**src/rtl/mips_pkg.sv**
```systemverilog
// rtl/mips_pkg.sv - shared MIPS core constants and fetch entry type
package mips_pkg;

  localparam int INST_W     = 32;
  localparam int INST_BYTES = 4;
  localparam logic [31:0] PC_INC = 32'(INST_BYTES);

  typedef struct packed {
    logic [31:0]       pc;
    logic [INST_W-1:0] inst;
  } fetch_entry_t;

endpackage

```
**src/rtl/ifetch_unit_if.sv**
```systemverilog
// rtl/ifetch_unit_if.sv - fetch stage bus: imem port, redirect port, decode handshake
interface ifetch_unit_if;
  import mips_pkg::*;

  logic [31:0]       imem_adr;
  logic [INST_W-1:0] imem_data;
  logic              redirect_valid;
  logic [31:0]       redirect_pc;
  logic              out_valid;
  logic              out_ready;
  logic [INST_W-1:0] out_inst;
  logic [31:0]       out_pc;
  logic [31:0]       out_pc4;

  modport master (
    output imem_adr,
    input  imem_data,
    input  redirect_valid,
    input  redirect_pc,
    output out_valid,
    input  out_ready,
    output out_inst,
    output out_pc,
    output out_pc4
  );

  modport slave (
    input  imem_adr,
    output imem_data,
    output redirect_valid,
    output redirect_pc,
    input  out_valid,
    output out_ready,
    input  out_inst,
    input  out_pc,
    input  out_pc4
  );

endinterface

```
**src/rtl/ifetch_queue.sv**
```systemverilog
// rtl/ifetch_queue.sv - synchronous prefetch FIFO with flush and occupancy count
module ifetch_queue
  import mips_pkg::*;
#(
  parameter int DEPTH = 2,
  localparam int PTR_W = $clog2(DEPTH),
  localparam int CNT_W = $clog2(DEPTH + 1)
) (
  input  logic               clk,
  input  logic               rst,
  input  logic               flush,
  input  logic               push,
  input  fetch_entry_t       push_data,
  input  logic               pop,
  output fetch_entry_t       head,
  output logic [CNT_W-1:0]   count
);

  fetch_entry_t     mem [DEPTH];
  logic [PTR_W-1:0] rd_ptr;
  logic [PTR_W-1:0] wr_ptr;

  // Pointers wrap naturally because DEPTH is a power of two.
  always_ff @(posedge clk) begin
    if (rst || flush) begin
      rd_ptr <= '0;
      wr_ptr <= '0;
      count  <= '0;
    end else begin
      if (push) wr_ptr <= wr_ptr + PTR_W'(1);
      if (pop)  rd_ptr <= rd_ptr + PTR_W'(1);
      case ({push, pop})
        2'b10:   count <= count + CNT_W'(1);
        2'b01:   count <= count - CNT_W'(1);
        default: count <= count;
      endcase
    end
  end

  always_ff @(posedge clk) begin
    if (push && !flush) mem[wr_ptr] <= push_data;
  end

  assign head = mem[rd_ptr];

endmodule

```
**src/rtl/ifetch_unit.sv**
```systemverilog
// rtl/ifetch_unit.sv - PC register, push/redirect control and prefetch queue
module ifetch_unit
  import mips_pkg::*;
#(
  parameter logic [31:0] RESET_PC = 32'h0000_0000,
  parameter int          DEPTH    = 2
) (
  input logic         clk,
  input logic         rst,
  ifetch_unit_if.master bus
);

  localparam int CNT_W = $clog2(DEPTH + 1);

  logic [31:0]      fetch_pc;
  logic [CNT_W-1:0] count;
  logic             full;
  logic             pop;
  logic             push;
  fetch_entry_t     head;
  fetch_entry_t     push_data;

  assign full      = (count == CNT_W'(DEPTH));
  assign pop       = bus.out_valid & bus.out_ready;
  // A full queue can still accept when the head leaves this same cycle.
  assign push      = !bus.redirect_valid & (!full | pop);
  assign push_data = '{pc: fetch_pc, inst: bus.imem_data};

  always_ff @(posedge clk) begin
    if (rst)
      fetch_pc <= RESET_PC;
    else if (bus.redirect_valid)
      fetch_pc <= {bus.redirect_pc[31:2], 2'b00};
    else if (push)
      fetch_pc <= fetch_pc + PC_INC;
  end

  ifetch_queue #(.DEPTH(DEPTH)) u_queue (
    .clk       (clk),
    .rst       (rst),
    .flush     (bus.redirect_valid),
    .push      (push),
    .push_data (push_data),
    .pop       (pop),
    .head      (head),
    .count     (count)
  );

  assign bus.imem_adr  = fetch_pc;
  assign bus.out_valid = (count != '0);
  assign bus.out_inst  = head.inst;
  assign bus.out_pc    = head.pc;
  assign bus.out_pc4   = head.pc + PC_INC;

endmodule

```
**src/flat_wrapper.sv**
```systemverilog
// flat-port wrapper written by rule: the top's interface ports become plain ports
module ifetch_unit_flat import mips_pkg::*;
#(
  parameter logic [31:0] RESET_PC = 32'h0000_0000,
  parameter int          DEPTH    = 2
)
  (clk, rst, bus_imem_adr, bus_imem_data, bus_redirect_valid, bus_redirect_pc, bus_out_valid, bus_out_ready, bus_out_inst, bus_out_pc, bus_out_pc4);
  ifetch_unit_if bus_i ();
  input logic clk;
  input logic rst;
  output wire logic [$bits(bus_i.imem_adr)-1:0] bus_imem_adr;
  input wire logic [$bits(bus_i.imem_data)-1:0] bus_imem_data;
  input wire logic [$bits(bus_i.redirect_valid)-1:0] bus_redirect_valid;
  input wire logic [$bits(bus_i.redirect_pc)-1:0] bus_redirect_pc;
  output wire logic [$bits(bus_i.out_valid)-1:0] bus_out_valid;
  input wire logic [$bits(bus_i.out_ready)-1:0] bus_out_ready;
  output wire logic [$bits(bus_i.out_inst)-1:0] bus_out_inst;
  output wire logic [$bits(bus_i.out_pc)-1:0] bus_out_pc;
  output wire logic [$bits(bus_i.out_pc4)-1:0] bus_out_pc4;
  assign bus_imem_adr = bus_i.imem_adr;
  assign bus_i.imem_data = bus_imem_data;
  assign bus_i.redirect_valid = bus_redirect_valid;
  assign bus_i.redirect_pc = bus_redirect_pc;
  assign bus_out_valid = bus_i.out_valid;
  assign bus_i.out_ready = bus_out_ready;
  assign bus_out_inst = bus_i.out_inst;
  assign bus_out_pc = bus_i.out_pc;
  assign bus_out_pc4 = bus_i.out_pc4;
  ifetch_unit #(.RESET_PC(RESET_PC), .DEPTH(DEPTH)) u_core (.clk(clk), .rst(rst), .bus(bus_i));
endmodule
```
**config.mk**
```make
export PLATFORM = ihp-sg13g2
export DESIGN_NAME = ifetch_unit_flat
export DESIGN_NICKNAME = d
export VERILOG_FILES = /design/src/rtl/mips_pkg.sv /design/src/rtl/ifetch_unit_if.sv /design/src/rtl/ifetch_queue.sv /design/src/rtl/ifetch_unit.sv /design/src/flat_wrapper.sv
export SDC_FILE = /design/constraint.sdc
export NUM_CORES = 1
export LEC_CHECK = 0
export CORE_UTILIZATION = 65
export CTS_CLUSTER_DIAMETER = 80
export DETAILED_ROUTE_END_ITERATION = 7
export DONT_BUFFER_PORTS = 1
export GPL_ROUTABILITY_DRIVEN = 0
export MAX_ROUTING_LAYER = Metal4
export PLACE_DENSITY = 0.95
export SKIP_LAST_GASP = 1
export SYNTH_ARGS = -nofsm -noshare
export SYNTH_HDL_FRONTEND = slang
export SYNTH_SLANG_ARGS = --single-unit
```
**constraint.sdc**
```tcl
create_clock -name clk -period 2.59 [get_ports clk]
set_input_delay 0.259 -clock clk [delete_from_list [all_inputs] [get_ports clk]]
set_output_delay 0.259 -clock clk [all_outputs]
set_load 0.005 [all_outputs]
```
==> results.json, run 1 <==
{
  "tightest_slew_ns": 0.577,
  "p_leak_nw": 477,
  "rows": 40,
  "cp_common_cell": "buf_1",
  "synth_cell_types": 39,
  "ant_nets": 0,
  "fin_crit_ns": 2.43,
  "clk_latency_ns": 0.37,
  "cpMaxStageDelayCell": "o21ai_1",
  "taps": 0,
  "cts_root_buffer": "buf_8",
  "wl_metal4_um": 1010,
  "initial_utilization_pct": 65.9,
  "antenna_found_initial": 0,
  "final_common_cell": "mux2_1",
  "numCtsBuffers": 49,
  "portBuffers": 0,
  "crit_fanout": 8,
  "grt_use_total_pct": 15.6,
  "clk_pin_slew_ns": 0.02,
  "cp-end-kind": "output port",
  "grt_max_degree": 17,
  "crit_chain": "buf_1, nand2b_1, o21ai_1, nand4_1, buf_1, buf_1, nor4_2, xor2_1",
  "num_vias": 5980,
  "worst-path-buf-inv": 3,
  "area_growth_pct": 18.1,
  "routedWlPerCell_um": 32.2,
  "synth_ff_type": "dfrbpq_1",
  "worst_path_dominant_cell_family": "buffers and inverters",
  "drv_fanout": 1,
  "drc_errors": 0,
  "hold_viol_final": 0,
  "placed_area_mm2": 0.0159,
  "syn_area_mm2": 0.0152,
  "crit_required_ns": 2.33,
  "final_nets": 1030,
  "wl_metal3_um": 13400,
  "gr-total-overflow": 0,
  "cts.sinks": 159,
  "wl_metal2_um": 16500,
  "first_global_vias": 6125,
  "seq_area_frac_synth_pct": 51.4,
  "arrival_ns": 2.17,
  "maxSlewHeadroom_pct": 77.0,
  "ys_warn_count": 1,
  "maxCapViolations": 0,
  "antenna_cells": 0,
  "rsz0062_at_grt": "false",
  "drt_first_iter_violations": 336,
  "violations": "max-fanout violations",
  "hp-class": "primary input to flop",
  "ys_ff_latch": 159,
  "start_kind": "flop",
  "cpPeakStageDelay_ns": 0.32,
  "crit_type": "flop to output port",
  "dpl.hpwl_um": 22300,
  "finClkSkew_ns": 0.00784,
  "cts_buffer_depth": 3,
  "drv_slew": 0,
  "die_area_mm2": 0.0353,
  "grt_pass1_wl_um": 45400,
  "fp.dieH_um": 188,
  "routed_wl_um": 30900,
  "max_freq_mhz": 412,
  "ir_worst_vdd_uv": 6390,
  "syn_area_per_cell_um2": 20.7,
  "viasPerCell": 6.22,
  "fin_crit_sh_pct": 93.7,
  "htreeDepth": 5,
  "setup_viol": 0,
  "first_pass_iters": 4,
  "status": "finished, violations left",
  "synthCells": 733,
  "layout-drive-gt1-share_pct": 7.70,
  "cts_tree": "done",
  "tns_ns": 0,
  "ioPinCount": 197,
  "die_x_um": 188,
  "final_cell_mix": "171 x mux2_1, 159 x dfrbpq_1, 159 x tiehi",
  "core_area_mm2": 0.0230,
  "p_per_area_mw_per_mm2": 400,
  "final_area_mm2": 0.0179
}
==> Yosys cell counts, types with 3 or more instances <==
cell type | instances | area, um2
and4_1 | 3 | 43.5
a21o_1 | 4 | 50.8
nor2_1 | 9 | 65.3
dfrbpq_1 | 159 | 7790
xnor2_1 | 26 | 377
nand2_1 | 38 | 276
a21oi_1 | 39 | 354
nand3b_1 | 4 | 50.8
inv_1 | 22 | 120
buf_4 | 10 | 145
nor2b_1 | 7 | 63.5
o21ai_1 | 44 | 399
nor4_1 | 5 | 54.4
and3_1 | 4 | 50.8
xor2_1 | 21 | 305
nor3_2 | 4 | 65.3
buf_2 | 23 | 209
nor3_1 | 18 | 163
buf_1 | 28 | 203
nand2b_1 | 7 | 63.5
mux2_1 | 171 | 3100
and2_1 | 12 | 109
buf_8 | 8 | 189
nand4_1 | 19 | 207
nand3_1 | 19 | 172
nor4_2 | 13 | 283
==> logic make-up (layout without fill, tap and decap cells) <==
family                 after synthesis  in the layout  share of synthesized area (%)
XOR/XNOR                            47             47                           4.50
other                                2            165                         0.0957
flip-flops                         159            159                           51.4
buffers and inverters               95            160                           6.42
AO/OA/AOI/OAI                       89             89                           5.47
multiplexers                       172            172                           20.6
AND/OR/NAND/NOR                    169            169                           11.6
==> per-layer routing <==
layer	vias to the layer above	global-route usage, %	part of all wire, %
Metal1	2986	-	-
Metal2	2833	28.5	53
Metal3	161	17.7	43
Metal4	0	0.151	3.3
Metal5	-	-	0
==> metrics by stage <==
stage	setup WS (ns)	std cells	utilization, %	total power [W]	hold WS (ns)
floorplan	1.20	896	-	0.00435	0.263
global placement	0.557	882	69.3	0.00447	0.271
detailed placement	0.514	882	69.3	0.00451	0.278
CTS	0.113	939	76.3	0.00714	0.000467
global route	0.0330	961	77.8	0.00738	0.000154
finish	0.164	961	77.8	0.00717	0.0204
==> what timing repair did <==
item,in CTS,in global routing
hold buffers,7,21
endpoints found under the setup margin,0,8
endpoints found under the hold margin,7,33
setup buffers,0,1
resized for setup,0,1
==> final cells by class <==
cell class                 count  area, um2
timing repair buffer          86        887
clock buffer                  49       1500
fill                         772       5100
clock inverter                 1       5.44
sequential                   159       7790
multi-input combinational    477       6390
inverter                      24        138
tie                          165       1200
==> where the power goes <==
group / total [W] / switching, W / internal (W)
Sequential: 0.00393 / 0.000182 / 0.00375
Clock: 0.00263 / 0.000799 / 0.00183
Combinational: 0.000602 / 0.000285 / 0.000317
Total: 0.00717 / 0.00127 / 0.00590
==> state kept, by name, indices dropped and copies added, names as in the netlist, named ones only <==
signal / count
u_core.u_queue.wr_ptr: 1
u_core.u_queue.rd_ptr: 1
u_core.u_queue.mem: 124
u_core.bus.imem_adr: 30
u_core.u_queue.count: 2
==> worst paths after layout <==
check | start | endpoint | slack, ns | depth (start not counted)
max reg2reg | u_core.u_queue.count[0]$_SDFFE_PP0P_ | u_core.u_queue.mem[0][16]$_DFFE_PP_ | 0.77 | 6
min reg2reg | u_core.u_queue.mem[1][48]$_DFFE_PP_ | u_core.u_queue.mem[1][48]$_DFFE_PP_ | 0.30 | 2
max | flop | bus_out_pc4[27] | 0.16 | 8
min | bus_out_ready | u_core.u_queue.count[0]$_SDFFE_PP0P_ | 0.02 | 2
Note: power is estimated with default switching activity, not from simulation.
==> run 2, diff against run 1 <==
==> constraint.sdc (replaced) <==
create_clock -name clk -period 2.59 [get_ports clk]
set_input_delay 0.259 -clock clk [delete_from_list [all_inputs] [get_ports clk]]
set_output_delay 0.259 -clock clk [all_outputs]
set_load 0.02 [all_outputs]
==> run 2 against run 1 <==
  * The run still ends with max-fanout violations unresolved
  * Register-to-register slack worse by 0.15 ns
  * Hold slack worse by 0.0083 ns
  * Die area stayed put
  * Highest routed layer unchanged
  * Global-route usage is 1.6 points higher
==> results.json, run 2 (synthesized netlist as in run 1, its figures left out) <==
{
  "status": "finished, violations left",
  "violations": "max-fanout violations",
  "hold_path_depth": 1,
  "portBuffers": 0,
  "maxCapViolations": 0,
  "cts_tree": "done",
  "first_global_vias": 6402,
  "cts_buffer_depth": 3,
  "multi_input_area_mm2": 0.00639,
  "crit_type": "flop to output port",
  "reg2regPathDepth": 6,
  "first_pass_iters": 5,
  "hp-class": "primary input to flop",
  "cp-end-kind": "output port",
  "start_kind": "flop",
  "drt_first_iter_violations": 524,
  "drv_slew": 0,
  "crit_required_ns": 2.33,
  "placed_area_mm2": 0.0161,
  "dpl.hpwl_um": 22900,
  "reg2reg_from": "u_core.bus.imem_adr[6]$_SDFFE_PP0P_",
  "crit_fanout": 8,
  "grt_pass1_wl_um": 49600,
  "hold_end": "u_core.u_queue.mem[1][20]$_DFFE_PP_",
  "die_x_um": 188,
  "internal_power_w": 0.00593,
  "cts.sinks": 159,
  "fin_crit_sh_pct": 96.3,
  "p_per_area_mw_per_mm2": 406,
  "grt_max_degree": 17,
  "finClkSkew_ns": 0.0121,
  "instances_no_fill": 992,
  "ant_nets": 0,
  "antenna_cells": 0,
  "p_seq_share_pct": 53.4,
  "whs_ns": 0.0121,
  "area_growth_pct": 20.4,
  "worst-r2r-setup-slack_ns": 0.62,
  "post-place-cells": 900,
  "r2r_end": "u_core.bus.imem_adr[26]$_SDFFE_PP0P_",
  "num_vias": 6629,
  "initial_utilization_pct": 65.9,
  "htreeDepth": 5,
  "comb_power_share_pct": 10.3,
  "regMostFlops": "u_core.u_queue.mem",
  "p_leak_nw": 463,
  "arrival_ns": 2.23,
  "ir_worst_vdd_uv": 4660,
  "core_area_mm2": 0.0230,
  "grt_use_total_pct": 17.2,
  "hold_start": "bus_imem_data[20]",
  "max_freq_mhz": 401,
  "fp.dieH_um": 188,
  "viasPerCell": 6.68,
  "layout-drive-gt1-share_pct": 9.98,
  "routedWlPerCell_um": 35.8,
  "setup_viol": 0,
  "fin_crit_ns": 2.49,
  "ioPinCount": 197,
  "tightest_slew_ns": 0.845,
  "final_area_mm2": 0.0183,
  "fill_cells": 737,
  "antenna_found_initial": 0,
  "drv_fanout": 1,
  "final_nets": 1061,
  "p_clk_share_pct": 36.3,
  "numCtsBuffers": 49,
  "taps": 0,
  "drc_errors": 0,
  "hold_viol_final": 0,
  "routed_wl_um": 35500,
  "largest_reg_flops": 124,
  "cts_root_buffer": "buf_8",
  "final_common_cell": "mux2_1",
  "clk_pin_slew_ns": 0.03,
  "die_area_mm2": 0.0353,
  "rows": 40,
  "final_cell_mix": "170 x mux2_1, 159 x tiehi, 158 x dfrbpq_1",
  "maxSlewHeadroom_pct": 66.3,
  "p_sw_w": 0.00149,
  "clk_latency_ns": 0.38,
  "gr-total-overflow": 0,
  "switching_share_pct": 20.1,
  "seqCellArea_mm2": 0.00779
}
==> run 2: cell types whose count changed in the layout (fill, tap and decap cells not counted), sizes merged <==
cell	previous run	this run
buf	107	131
dlygate4sd3	28	35
==> run 2: final cells by class <==
class / instances / share of cell area, %
timing repair buffer: 117 / 6.75
inverter: 24 / 0.755
clock inverter: 1 / 0.0298
sequential: 159 / 42.7
tie: 165 / 6.56
multi-input combinational: 477 / 35.0
clock buffer: 49 / 8.24
==> run 2: power groups by stage <==
stage | Sequential, W | Clock, W | Combinational [W]
floorplan | 0.00389 | 0 | 0.000590
global placement | 0.00395 | 0 | 0.000675
detailed placement | 0.00397 | 0 | 0.000692
CTS | 0.00395 | 0.00267 | 0.000725
global route | 0.00399 | 0.00281 | 0.000819
finish | 0.00396 | 0.00270 | 0.000764
==> run 2: metrics by stage <==
| stage | setup WS, ns | utilization [%] | total power, W | setup TNS (ns) |
|---|---|---|---|---|
| final | 0.0966 | 79.4 | 0.00742 | 0 |
| after global routing | -0.0395 | 79.4 | 0.00761 | -0.105 |
| after CTS | 0.0463 | 77.7 | 0.00734 | 0 |
| after detailed placement | 0.197 | 70.0 | 0.00466 | 0 |
| after global placement | 0.365 | 70.0 | 0.00462 | 0 |
| after floorplan | 1.05 | - | 0.00448 | 0 |
==> run 2: what timing repair did <==
item	CTS	global route
hold buffers	15	20
endpoints found under the hold margin	17	29
resized for setup	4	3
pin swaps	0	1
cloned	0	0
endpoints found under the setup margin	7	12
setup buffers	1	6
==> run 2: per-layer routing <==
| layer | up-vias | GRT usage (%) | wire length (um) |
|---|---|---|---|
| Metal1 | 3041 | - | - |
| Metal2 | 3203 | 32.9 | 18500 |
| Metal3 | 385 | 17.7 | 14500 |
| Metal4 | 0 | 0.946 | 2440 |
| Metal5 | - | - | 0 |
==> run 2: worst max-delay path by stage <==
stage / from / end / slack [ns] / cells after the start
3_3_place_gp: flop / bus_out_pc4[26] / 0.36 / 10
6_report: flop / bus_out_pc4[26] / 0.1 / 10
2_1_floorplan: flop / bus_out_pc4[24] / 1.05 / 9
4_1_cts: flop / bus_out_pc4[29] / 0.05 / 10
3_5_place_dp: flop / bus_out_pc4[29] / 0.20 / 10
5_1_grt: flop / bus_out_pc4[26] / -0.04 / 11
==> run 2: critical path, cell delays in order (launching register included) <==
cell	delay [ns]
dfrbpq_2	0.24
buf_2	0.15
buf_2	0.16
buf_2	0.16
buf_2	0.16
mux2_2	0.22
nand4_1	0.17
buf_4	0.16
nor4_2	0.18
xor2_1	0.14
buf_2	0.11
==> run 3, diff against run 2 <==
--- a/config.mk
+++ b/config.mk
@@ -5,6 +5,7 @@
 export SDC_FILE = /design/constraint.sdc
 export NUM_CORES = 1
 export LEC_CHECK = 0
+export CORE_MARGIN = 22
 export CORE_UTILIZATION = 65
 export CTS_CLUSTER_DIAMETER = 80
 export DETAILED_ROUTE_END_ITERATION = 7
==> run 3 against run 2 <==
  * The run still ends with max-fanout violations unresolved
  * Highest routed layer unchanged
  * Sequential cell count unchanged
  * Sequential share of layout area up 0.051 points
  * Non-clock buffer count down 2
==> results.json, run 3 (synthesized netlist as in run 1, its figures left out) <==
{
  "status": "finished, violations left",
  "violations": "max-fanout violations",
  "htreeDepth": 5,
  "final_cell_mix": "171 x mux2_1, 159 x tiehi, 158 x dfrbpq_1",
  "clk_pin_slew_ns": 0.03,
  "drc_errors": 0,
  "wl_metal3_um": 14000,
  "cp_common_cell": "buf_2",
  "cts.sinks": 159,
  "fin_crit_ns": 2.39,
  "cpPeakStageDelay_ns": 0.24,
  "cts_buffer_depth": 3,
  "crit_required_ns": 2.33,
  "routed_wl_um": 34200,
  "ioPinCount": 197,
  "final_nets": 1059,
  "hp-class": "primary input to flop",
  "crit_type": "flop to output port",
  "regMostFlops": "u_core.u_queue.mem",
  "cts_root_buffer": "buf_8",
  "cts_tree": "done",
  "maxCapViolations": 0,
  "hold_viol_final": 0,
  "grt_use_metal2_pct": 30.4,
  "viasPerCell": 6.40,
  "drv_fanout": 1,
  "tightest_slew_ns": 0.458,
  "grt_max_degree": 17,
  "final_area_mm2": 0.0182,
  "crit_fanout": 8,
  "p_leak_nw": 461,
  "fp.dieH_um": 197,
  "initial_utilization_pct": 65.7,
  "num_vias": 6338,
  "multi_input_area_mm2": 0.00639,
  "worst-path-buf-inv": 6,
  "drt_first_iter_violations": 486,
  "core_area_mm2": 0.0231,
  "clk_latency_ns": 0.37,
  "setup_ws_ns": 0.203,
  "gr-total-overflow": 0,
  "antenna_cells": 0,
  "grt.busiest_layer": "Metal2",
  "tns_ns": 0,
  "grt_pass1_wl_um": 49100,
  "dp_slack_ns": 0.374,
  "ant_nets": 0,
  "largest_reg_flops": 124,
  "die_area_mm2": 0.0387,
  "setup_viol": 0,
  "wl_metal4_um": 1540,
  "fin_crit_sh_pct": 92.2,
  "cp-end-kind": "output port",
  "grt_use_metal3_pct": 16.6,
  "grt_use_total_pct": 15.8,
  "numCtsBuffers": 49,
  "worst_path_dominant_cell_family": "buffers and inverters",
  "die_x_um": 197,
  "taps": 0,
  "routedWlPerCell_um": 34.5,
  "portBuffers": 0,
  "start_kind": "flop",
  "p_per_area_mw_per_mm2": 404,
  "antenna_found_initial": 0,
  "final_common_cell": "mux2_1",
  "fill_cells": 787,
  "dpl.hpwl_um": 23800,
  "max_freq_mhz": 419,
  "maxSlewHeadroom_pct": 81.7,
  "arrival_ns": 2.13,
  "rsz0062_at_grt": "false",
  "rows": 40,
  "drv_slew": 0,
  "placed_area_mm2": 0.0161,
  "layout-drive-gt1-share_pct": 9.29,
  "first_pass_iters": 5,
  "cpMaxStageDelayCell": "dfrbpq_2",
  "finClkSkew_ns": 0.0114,
  "grtUsagemetal4_pct": 0.230,
  "area_growth_pct": 20.2,
  "ir_worst_vdd_uv": 4530,
  "first_global_vias": 6288,
  "seqCellArea_mm2": 0.00779,
  "crit_chain": "buf_4, buf_2, buf_2, buf_1, nand3_1, o21ai_1, nand4_1, buf_2, nor4_2, xor2_1, buf_2",
  "wl_metal2_um": 18600
}
==> run 3: cell count changes in the layout (fill, tap and decap cells not counted), sizes merged <==
cell | before | now
buf | 131 | 128
dlygate4sd3 | 35 | 36
==> run 3: repair_timing <==
item                       4_1_cts  5_1_grt
hold endpoints to repair        39       14
hold buffers                    23       13
setup endpoints to repair        9       14
gates resized for setup          2        4
pin swaps                        0        2
setup buffers                    0        7
==> run 3: through the flow <==
step / power, W / hold slack, ns / utilization [%] / cells
6_report: 0.00736 / 0.0207 / 79.0 / 990
4_1_cts: 0.00732 / 0.000381 / 77.8 / 970
2_1_floorplan: 0.00448 / 0.263 / - / 896
5_1_grt: 0.00757 / -0.00994 / 79.0 / 990
3_5_place_dp: 0.00466 / 0.286 / 69.6 / 897
3_3_place_gp: 0.00462 / 0.278 / 69.6 / 897
==> run 3: report_power, final <==
group | switching (W) | internal [W]
clock network | 0.000811 | 0.00183
logic | 0.000418 | 0.000337
registers | 0.000211 | 0.00375
total | 0.00144 | 0.00592
==> run 3: layout make-up <==
class	count	share of cell area [%]
Timing Repair Buffer	115	6.65
Inverter	24	0.756
Tie cell	165	6.57
Sequential cell	159	42.7
Clock inverter	1	0.0298
Multi-Input combinational cell	477	35.0
Clock buffer	49	8.25
==> run 3: path summary, 6_finish.rpt <==
check / from / endpoint / slack (ns) / cells past startpoint
worst max-delay path: flop / bus_out_pc4[29] / 0.20 / 11
worst min-delay path: bus_redirect_valid / u_core.bus.imem_adr[19]$_SDFFE_PP0P_ / 0.02 / 2
worst max register to register: u_core.u_queue.count[0]$_SDFFE_PP0P_ / u_core.u_queue.mem[1][40]$_DFFE_PP_ / 0.89 / 7
worst min register to register: u_core.u_queue.mem[1][37]$_DFFE_PP_ / u_core.u_queue.mem[1][37]$_DFFE_PP_ / 0.29 / 2
==> run 3: metal layers <==
metal	share of wire, %	vias to the layer above
Metal5	0	-
Metal4	4.5	0
Metal3	41	259
Metal2	54	3023
Metal1	-	3056
